--- src/rtl/track_section_scheduler.sv ---
// track_section_scheduler
//   Round-robin arbiter sharing one single-track block section between
//   NUM_TRAINS requesters. Each grant runs GRANTED -> OCCUPIED -> HEADWAY,
//   and the occupancy sensor is supervised for entry timeout, overstay and
//   unauthorised occupancy. Faults latch until a maintainer clear.
//
// Ports
//   clk              rising-edge clock
//   reset_n          asynchronous active-low reset
//   train_request    level request per train (bit i = train i)
//   section_occupied synchronised occupancy sensor, 1 = section occupied
//   train_done       1-cycle pulse: granted train reports crossing complete
//   maint_hold       level, blocks new grants
//   fault_clear      1-cycle maintainer clear pulse
//   grant            registered one-hot grant, zero when none
//   signal_aspect    00 red, 01 yellow, 10 green
//   busy             GRANTED, OCCUPIED or HEADWAY
//   fault            FAULT state
//   timeout_count    saturating count of entry timeouts
module track_section_scheduler #(
  parameter int unsigned NUM_TRAINS    = 4,
  parameter int unsigned ENTRY_TIMEOUT = 20,
  parameter int unsigned OCC_TIMEOUT   = 100,
  parameter int unsigned HEADWAY       = 8
) (
  input  logic                  clk,
  input  logic                  reset_n,
  input  logic [NUM_TRAINS-1:0] train_request,
  input  logic                  section_occupied,
  input  logic                  train_done,
  input  logic                  maint_hold,
  input  logic                  fault_clear,
  output logic [NUM_TRAINS-1:0] grant,
  output logic [1:0]            signal_aspect,
  output logic                  busy,
  output logic                  fault,
  output logic [7:0]            timeout_count
);

  typedef enum logic [2:0] {
    S_IDLE,
    S_GRANTED,
    S_OCCUPIED,
    S_HEADWAY,
    S_FAULT
  } state_t;

  localparam logic [7:0] ENTRY_LAST = 8'(ENTRY_TIMEOUT - 1);
  localparam logic [7:0] OCC_LAST   = 8'(OCC_TIMEOUT - 1);
  localparam logic [7:0] HW_LAST    = 8'(HEADWAY - 1);

  state_t     state, state_next;
  logic [7:0] timer;
  logic [1:0] rr_ptr, rr_next;
  logic [1:0] gidx, gidx_next;
  logic       done_seen, done_next;
  logic [7:0] to_next;

  logic       pick_valid;
  logic [1:0] pick_idx;
  logic [1:0] probe;
  logic       exit_cond;

  // First requester at or after rr_ptr, wrapping modulo NUM_TRAINS.
  always_comb begin
    pick_valid = 1'b0;
    pick_idx   = rr_ptr;
    probe      = rr_ptr;
    for (int unsigned k = 0; k < NUM_TRAINS; k++) begin
      probe = rr_ptr + 2'(k);
      if (!pick_valid && train_request[probe]) begin
        pick_valid = 1'b1;
        pick_idx   = probe;
      end
    end
  end

  assign exit_cond = (done_seen | train_done) & ~section_occupied;

  always_comb begin
    state_next = state;
    gidx_next  = gidx;
    rr_next    = rr_ptr;
    done_next  = done_seen;
    to_next    = timeout_count;
    case (state)
      S_IDLE: begin
        if (section_occupied) begin
          state_next = S_FAULT;
        end else if (!maint_hold && pick_valid) begin
          state_next = S_GRANTED;
          gidx_next  = pick_idx;
        end
      end
      S_GRANTED: begin
        if (section_occupied) begin
          state_next = S_OCCUPIED;
          rr_next    = gidx + 2'd1;
        end else if (!train_request[gidx]) begin
          state_next = S_IDLE;
          rr_next    = gidx + 2'd1;
        end else if (timer == ENTRY_LAST) begin
          state_next = S_IDLE;
          rr_next    = gidx + 2'd1;
          if (timeout_count != 8'hFF) to_next = timeout_count + 8'd1;
        end
      end
      S_OCCUPIED: begin
        if (exit_cond) begin
          state_next = S_HEADWAY;
          done_next  = 1'b0;
        end else if (timer == OCC_LAST) begin
          // Drop any remembered done so it cannot release a later occupancy.
          state_next = S_FAULT;
          done_next  = 1'b0;
        end else if (train_done) begin
          done_next = 1'b1;
        end
      end
      S_HEADWAY: begin
        if (section_occupied) begin
          state_next = S_FAULT;
        end else if (timer == HW_LAST) begin
          state_next = S_IDLE;
        end
      end
      S_FAULT: begin
        if (fault_clear && !section_occupied) state_next = S_IDLE;
      end
      default: state_next = S_IDLE;
    endcase
  end

  // Outputs are registered from the next-state decode, so they always match
  // the registered state/gidx and never see inputs combinationally.
  always_ff @(posedge clk or negedge reset_n) begin
    if (!reset_n) begin
      state         <= S_IDLE;
      timer         <= '0;
      rr_ptr        <= '0;
      gidx          <= '0;
      done_seen     <= 1'b0;
      timeout_count <= '0;
      grant         <= '0;
      signal_aspect <= 2'b00;
      busy          <= 1'b0;
      fault         <= 1'b0;
    end else begin
      state         <= state_next;
      gidx          <= gidx_next;
      rr_ptr        <= rr_next;
      done_seen     <= done_next;
      timeout_count <= to_next;
      timer         <= (state_next != state) ? '0 : timer + 8'd1;
      grant         <= (state_next == S_GRANTED || state_next == S_OCCUPIED)
                       ? (NUM_TRAINS'(1) << gidx_next) : '0;
      signal_aspect <= (state_next == S_GRANTED) ? 2'b10 :
                       (state_next == S_HEADWAY) ? 2'b01 : 2'b00;
      busy          <= (state_next == S_GRANTED) || (state_next == S_OCCUPIED) ||
                       (state_next == S_HEADWAY);
      fault         <= (state_next == S_FAULT);
    end
  end

endmodule

--- config.mk ---
export PLATFORM = asap7
export DESIGN_NAME = track_section_scheduler
export DESIGN_NICKNAME = d
export VERILOG_FILES = /design/src/rtl/track_section_scheduler.sv
export SDC_FILE = /design/constraint.sdc
export NUM_CORES = 1
export LEC_CHECK = 0
export BUFFER_PORTS_ARGS = -buffer_cell BUFx2_ASAP7_75t_R
export CAP_MARGIN = 25
export CORE_MARGIN = 0.75
export CORE_UTILIZATION = 52
export CORNER = WC
export CTS_CLUSTER_DIAMETER = 40
export DETAILED_ROUTE_END_ITERATION = 8
export PLACE_DENSITY = 0.77
export RECOVER_POWER = 100
export SKIP_LAST_GASP = 1
export SYNTH_ARGS = -nofsm -noshare
export SYNTH_HDL_FRONTEND = slang
export SYNTH_SLANG_ARGS = --single-unit
--- constraint.sdc ---
# times in ps, capacitances in fF
create_clock -name clk -period 410 [get_ports clk]
set_input_delay 82 -clock clk [delete_from_list [all_inputs] [get_ports clk]]
set_output_delay 82 -clock clk [all_outputs]
set_load 1 [all_outputs]
==> metrics.csv, run 1 <==
stage,metric,value,unit
status,outcome,"complete, but fails checks",
status,failing checks,negative setup slack,
routing,routed wire length,496,µm
global_route,GRT overflow,0,
timing,Setup-failing EPs final,19,
global_route,Total GRT Usage,9.23,%
power,Peak VDD IR,2240,µV
setup_path,Crit path top cell by count,OR2x2,
cells_and_area,fin nets,311,
run,maxcap violations,0,
synth,Synth cell types,30,
timing,Relative slew margins,35.1,%
routing,drt drc,0,
clocking,CTS root buffer,BUFx2,
synth,Synth warnings,1,
power,Flop pwr share,31.5,%
clocking,clock slew at reported path FFs,46,ps
placement,dpl ws,-31.1,ps
timing,max-slew violations,0,
timing,total negative slack,-352,ps
clocking,Inserted Clock Buffers,5,
floorplan,FP Rows,25,
cells_and_area,Diodes inserted,0,
floorplan,DIE AREA,73.0,µm²
setup_path,CP Buf/Inv Count,0,
routing,Starting DRT DRC Count,17,
timing,min Tclk post-route,445,ps
floorplan,Starting Density,54.4,%
setup_path,CP Class,flop to flop,
global_route,vias in the first global route,1943,
setup_path,"Arr. time, crit path",517,ps
synth,Post-Syn Instances,184,
timing,final-report hold violation count,0,
timing,Worst Tran Pin Value,208,ps
timing,final clock period utilization by the worst path,109,%
setup_path,CP Cell Sequence,OR2x2 -> OR5x1 -> OR2x2 -> AO21x1 -> OA211x2 -> AND3x4,
timing,Max Fclk,2250,MHz
timing,Layout Skew,7.02,ps
placement,routability congestion estimate from global placement,0.569,
synth,synthesized flop and latch total,31,
synth,Commonest cells post-synth,"INVx1, DFFASRHQNx1, AO21x1",
timing,worst setup margin,-35.2,ps
clocking,# hold bufs at CTS,0,
floorplan,# IOs,26,
setup_path,crit path capture type,flop,
power,Switch Pwr,103,µW
global_route,first-pass GRT wire length,832,µm
hold_path,hold crit path type,input pin to async pin,
clocking,TritonCTS clock tree,done,
global_route,largest net degree at the start of global routing,32,
synth,async set or reset register ratio after synthesis,100,%
cells_and_area,multi-input gate area in the final layout,12.3,µm²
routing,WL per Instance,1.41,µm
synth,Syn Area/Cell,0.140,µm²
power,PwrDens,8070,nW/µm²
floorplan,core box area,47.4,µm²
floorplan,width of the die,8.54,µm
synth,Post-Syn Area,25.8,µm²
synth,Area contributors post-synth,"DFFASRHQNx1, INVx1, AO21x1, OR3x1, AND3x4",
power,Net Sw Frac,35.9,%
setup_path,worst-path fanout max,8,
synth,top cell type's share of synthesized area,45.6,%
routing,via count,2005,
clocking,Clock Latency Late Sink,74,ps
setup_path,CP peak stage delay,105,ps
clocking,clk buf depth,2,
synth,top-count cell post-synth,INVx1,
routing,DRT Pass-1 Iters,3,
routing,post-route ant nets,0,
setup_path,CP Launch Type,flop,
cells_and_area,share of cells above drive strength 1,48.3,%
power,Power Internal,184,µW
synth,most area-hungry cell type in the Yosys netlist,DFFASRHQNx1,
placement,HPWL after DPL,366,µm
power,Logic pwr share,51.3,%
power,Clk pwr share,17.1,%
cells_and_area,fill count,256,
setup_path,critical path's slowest cell,DFFASRHQNx1,
cells_and_area,Reg area,11.8,µm²
power,Leak Pwr,417,nW
clocking,Clock Sinks,31,
clocking,H-tree levels,2,
setup_path,Crit path required time,482,ps
synth,Synth Flop Type,DFFASRHQNx1,
cells_and_area,Syn-to-layout area delta,38.2,%
routing,DR vias/cell,5.70,
timing,unrepaired setup endpoints after global routing,true,
setup_path,Crit path max-delay family,simple AND/OR/NAND/NOR gates,
placement,Port Buffer Count,25,
synth,"Seq/Total Area, Yosys",45.6,%
floorplan,Vert. Die Dim,8.54,µm
what timing repair did:
action                                  4_1_cts  5_1_grt
endpoints found under the setup margin       18       23
gates resized for setup                       4       14
setup buffers                                 2       12
pin swaps                                     5       14
final cells by class:
cell class	instances	share of cell area (%)
inverter	35	4.42
sequential	31	33.0
tap	50	4.09
multi-input combinational	112	34.5
clock buffer	7	2.09
timing repair buffer	85	18.0
clock inverter	1	0.204
tie	31	3.80
state kept, by name (all words and copies together) (netlist names):
| name | count |
|---|---|
| busy | 1 |
| done_seen | 1 |
| fault | 1 |
| gidx | 2 |
| grant | 4 |
| rr_ptr | 2 |
| signal_aspect | 2 |
| state | 2 |
| timeout_count | 8 |
| timer | 8 |
cell usage in the layout, fill, tap and decap left out, drive strengths merged:
| master | n |
|---|---|
| BUF | 92 |
| INV | 36 |
| DFFASRHQN | 31 |
| TIEHI | 31 |
| AO21 | 13 |
| AND3 | 13 |
| OR3 | 11 |
| AND2 | 10 |
| NAND2 | 8 |
| NOR2 | 8 |
| OR2 | 7 |
| OA21 | 6 |
| AND4 | 6 |
| OA211 | 4 |
| AOI21 | 4 |
| XNOR2 | 4 |
| OR4 | 3 |
| OAI21 | 3 |
| XOR2 | 3 |
| AO22 | 3 |
| AO32 | 2 |
| AND5 | 1 |
| OR5 | 1 |
| OA22 | 1 |
| NAND3 | 1 |
cell families after synthesis:
family | count (synthesis) | synth area share (%)
and+or+nand+nor | 69 | 27.0
DFF | 31 | 45.6
buffers and inverters | 40 | 8.20
AOI/OAI and AO/OA | 36 | 14.8
xor gates and xnor gates | 7 | 4.35
other | 1 | 0.170
power by group through the flow:
stage	sequential (mW)	clock, mW	combinational [mW]
5_1_grt	0.0920	0.0523	0.155
4_1_cts	0.0906	0.0498	0.139
6_report	0.0907	0.0493	0.148
3_3_place_gp	0.0922	0	0.136
3_5_place_dp	0.0923	0	0.137
2_1_floorplan	0.0927	0	0.103
stage by stage:
stage / area (µm²) / hold WS (ps) / util [%] / instances / power, mW
finish: 35.6 / 37.7 / 75.2 / 352 / 0.288
global route: 35.6 / 40.6 / 75.2 / 352 / 0.300
CTS: 34.7 / 40.0 / 73.2 / 342 / 0.280
detailed placement: 33.7 / 111 / 71.0 / 332 / 0.229
global placement: 33.7 / 109 / 71.0 / 332 / 0.228
floorplan: 27.4 / 53.8 / - / 214 / 0.196
metal layers:
| layer | global-route usage [%] | routed length (µm) | up-vias | part of all wire (%) |
|---|---|---|---|---|
| M2 | 19.9 | 176 | 1074 | 35 |
| M4 | 2.78 | 41 | 17 | 8.3 |
| M6 | 0 | 0 | 0 | 0 |
| M1 | - | - | 810 | - |
| M7 | 0 | 0 | - | 0 |
| M3 | 19.7 | 263 | 104 | 53 |
| M5 | 2.36 | 15 | 0 | 3.0 |
worst paths after layout:
kind                                              start                           end  slack [ps]  cells after the start
max in group asynchronous                       reset_n            grant[0]$_DFF_PN0_         321                      1
setup / recovery                     timer[0]$_DFF_PN0_            timer[6]$_DFF_PN0_         -35                      6
hold / removal                                  reset_n            timer[3]$_DFF_PN0_          38                      1
hold reg to reg            timeout_count[7]$_DFFE_PN0P_  timeout_count[6]$_DFFE_PN0P_         109                      2
min in group clk                            fault_clear               fault$_DFF_PN0_          47                      4
setup reg to reg                     timer[0]$_DFF_PN0_            timer[6]$_DFF_PN0_         -35                      6
Note: power is estimated with default switching activity, not from simulation.
==> run 2, diff against run 1 <==
--- a/config.mk
+++ b/config.mk
@@ -14,6 +14,7 @@
 export DETAILED_ROUTE_END_ITERATION = 8
 export PLACE_DENSITY = 0.77
 export RECOVER_POWER = 100
+export SETUP_SLACK_MARGIN = 2.0
 export SKIP_LAST_GASP = 1
 export SYNTH_ARGS = -nofsm -noshare
 export SYNTH_HDL_FRONTEND = slang
==> run 2 against run 1 <==
The flow still finishes with violations (negative setup slack); sequential power down 0.6%; global-route usage down 0.54 points; routed wire length down 7.5%; die area unchanged; cell area down 1.4%; first-iteration DRC count up 140%; worst setup slack better by 7.8 ps; hold slack better by 0.086 ps; clock power down 5.1%; clock skew up 1.2 ps; sequential share of layout area up 0.46 points; critical path type unchanged; highest routed layer unchanged.
==> metrics.csv, run 2 (synthesis results as in run 1) <==
stage,metric,value,unit,change
status,outcome,"complete, but fails checks",,
status,failing checks,negative setup slack,,
floorplan,core box area,47.4,µm²,unchanged
placement,Port Buffer Count,25,,unchanged
floorplan,DIE AREA,73.0,µm²,unchanged
routing,routed wire length,459,µm,-7.5%
cells_and_area,fin nets,307,,-1.3%
setup_path,"Arr. time, crit path",507,ps,-10 ps
floorplan,width of the die,8.54,µm,unchanged
routing,DRT Pass-1 Iters,4,,+1
floorplan,FP Rows,25,,unchanged
global_route,vias in the first global route,1925,,-0.93%
power,Flop pwr share,31.9,%,+0.4 points
power,Power Internal,181,µW,-1.4%
setup_path,CP Class,flop to flop,,
cells_and_area,share of cells above drive strength 1,45.8,%,-2.6 points
timing,final clock period utilization by the worst path,107,%,-1.9 points
routing,DR vias/cell,5.76,,+1.1%
setup_path,worst-path fanout max,8,,unchanged
timing,worst setup margin,-27.4,ps,+7.77 ps
setup_path,worst-case reg-to-reg path depth,6,,unchanged
timing,Setup-failing EPs final,18,,-1
cells_and_area,Syn-to-layout area delta,36.3,%,
setup_path,capturing point of the worst reg2reg path,timer[4]$_DFF_PN0_,,
routing,drt drc,0,,unchanged
power,Clk pwr share,16.6,%,-0.5 points
clocking,clk buf depth,2,,unchanged
cells_and_area,"most common cell after layout, fill and taps aside",BUFx2,,
cells_and_area,Regs by FF count,"timeout_count: 8 flops, timer: 8 flops, grant: 4 flops",,
setup_path,CP Launch Type,flop,,
timing,max-slew violations,0,,unchanged
placement,dpl ws,-33.3,ps,-2.24 ps
run,maxcap violations,0,,unchanged
global_route,Total GRT Usage,8.69,%,-0.54 points
clocking,Clock Latency Late Sink,75,ps,about the same
cells_and_area,Diodes inserted,0,,unchanged
timing,Layout Skew,8.27,ps,+1.25 ps
placement,routability congestion estimate from global placement,0.543,,-4.7%
timing,Worst Tran Pin Value,209,ps,+1.43 ps
timing,final-report hold violation count,0,,unchanged
clocking,Inserted Clock Buffers,5,,unchanged
global_route,GRT overflow,0,,unchanged
hold_path,hold crit path type,input pin to async pin,,
cells_and_area,fill count,263,,+2.7%
power,total power,282,µW,-1.9%
timing,hold_ws,37.8,ps,+0.0856 ps
power,Logic pwr share,51.5,%,+0.2 points
cells_and_area,Final Core Density,74.2,%,-1.0 points
clocking,TritonCTS clock tree,done,,
global_route,first-pass GRT wire length,777,µm,-6.6%
floorplan,# IOs,26,,unchanged
floorplan,Starting Density,54.4,%,unchanged
routing,WL per Instance,1.32,µm,-6.1%
cells_and_area,"commonest cells after routing, fill and taps aside","BUFx2, INVx1, DFFASRHQNx1, TIEHIx1, AO21x1",,
power,PwrDens,8030,nW/µm²,-0.47%
routing,post-route ant nets,0,,unchanged
power,Net Sw Frac,35.6,%,-0.31 points
clocking,# hold bufs at CTS,0,,unchanged
global_route,largest net degree at the start of global routing,32,,unchanged
routing,via count,1998,,-0.35%
power,Peak VDD IR,1800,µV,-19%
timing,min Tclk post-route,437,ps,-7.77 ps
timing,total negative slack,-323,ps,+28.9 ps
setup_path,R2R Path Start,timer[0]$_DFF_PN0_,,
floorplan,Vert. Die Dim,8.54,µm,unchanged
clocking,Clock Sinks,31,,unchanged
clocking,CTS root buffer,BUFx2,,
routing,Starting DRT DRC Count,40,,+23
placement,HPWL after DPL,351,µm,-4.1%
clocking,clock slew at reported path FFs,47,ps,about the same
setup_path,r2r setup slk,-27,ps,+8 ps
timing,Max Fclk,2290,MHz,+1.8%
setup_path,crit path capture type,flop,,
power,Switch Pwr,101,µW,-2.7%
timing,unrepaired setup endpoints after global routing,true,,
clocking,H-tree levels,2,,unchanged
power,Leak Pwr,403,nW,-3.3%
timing,Relative slew margins,34.6,%,-0.45 points
setup_path,Crit path required time,480,ps,-2 ps
[run 2: changes by cell type in the layout (fill, tap and decap cells not counted)]
cell and change:
AND3x1 +2, AND3x2 -2, AND4x1 +1, AND4x2 -1
AO21x1 +1, AO21x2 -1, BUFx2 +1, BUFx3 -6
BUFx6f +1, INVx3 -1, NOR2x1 +1, NOR2x2 -1
[run 2: worst max-delay path, stage by stage, from the launching register on]
cell	delay, ps
DFFASRHQNx1	104
OR2x2	44
OR5x1	77
OR2x2	39
AO21x1	35
OA211x2	81
AND3x4	51
[run 2: stage by stage]
stage                     cells  cell area (µm²)
final                       347             35.2
after global placement      331             33.6
after floorplan             214             27.4
after global routing        347             35.2
after CTS                   342             34.7
after detailed placement    331             33.6
[run 2: power groups by stage]
stage / Clock [mW] / Sequential, mW / Combinational (mW)
after global placement: 0 / 0.0918 / 0.136
after floorplan: 0 / 0.0927 / 0.103
final: 0.0468 / 0.0902 / 0.145
after detailed placement: 0 / 0.0920 / 0.138
after CTS: 0.0468 / 0.0903 / 0.143
after global routing: 0.0493 / 0.0915 / 0.152
[run 2: what timing repair did]
action,4_1_cts,5_1_grt
pin swaps,4,7
setup buffers,4,6
setup endpoints to repair,19,23
resized for setup,5,4
[run 2: final cells by class]
cell class	instances	area, µm²	area share [%]
multi-input cells	112	12.2	34.6
flip-flops and latches	31	11.8	33.4
repair buffers	81	6.09	17.3
inverters	35	1.57	4.48
well taps	50	1.46	4.15
tie cells	31	1.36	3.86
clock buffers	7	0.744	2.12
[run 2: layer usage]
metal	vias up	GRT usage, %	share of wire [%]	wire, µm
M5	0	2.86	3.9	18
M7	-	0	0	0
M1	801	-	-	-
M3	93	18.7	52	237
M2	1085	17.8	36	165
M6	0	0	0	0
M4	19	2.84	8.3	38
[run 2: worst max-delay path by stage]
stage	from	endpoint	slack, ps	cells past startpoint
final	timer[0]$_DFF_PN0_	timer[4]$_DFF_PN0_	-27	6
after global placement	train_request[0]	timer[2]$_DFF_PN0_	-28	7
after global routing	timer[0]$_DFF_PN0_	timer[4]$_DFF_PN0_	-34	7
after CTS	timer[0]$_DFF_PN0_	timer[5]$_DFF_PN0_	-30	6
after detailed placement	train_request[0]	timer[2]$_DFF_PN0_	-33	7
after floorplan	timer[0]$_DFF_PN0_	timer[3]$_DFF_PN0_	-42	7
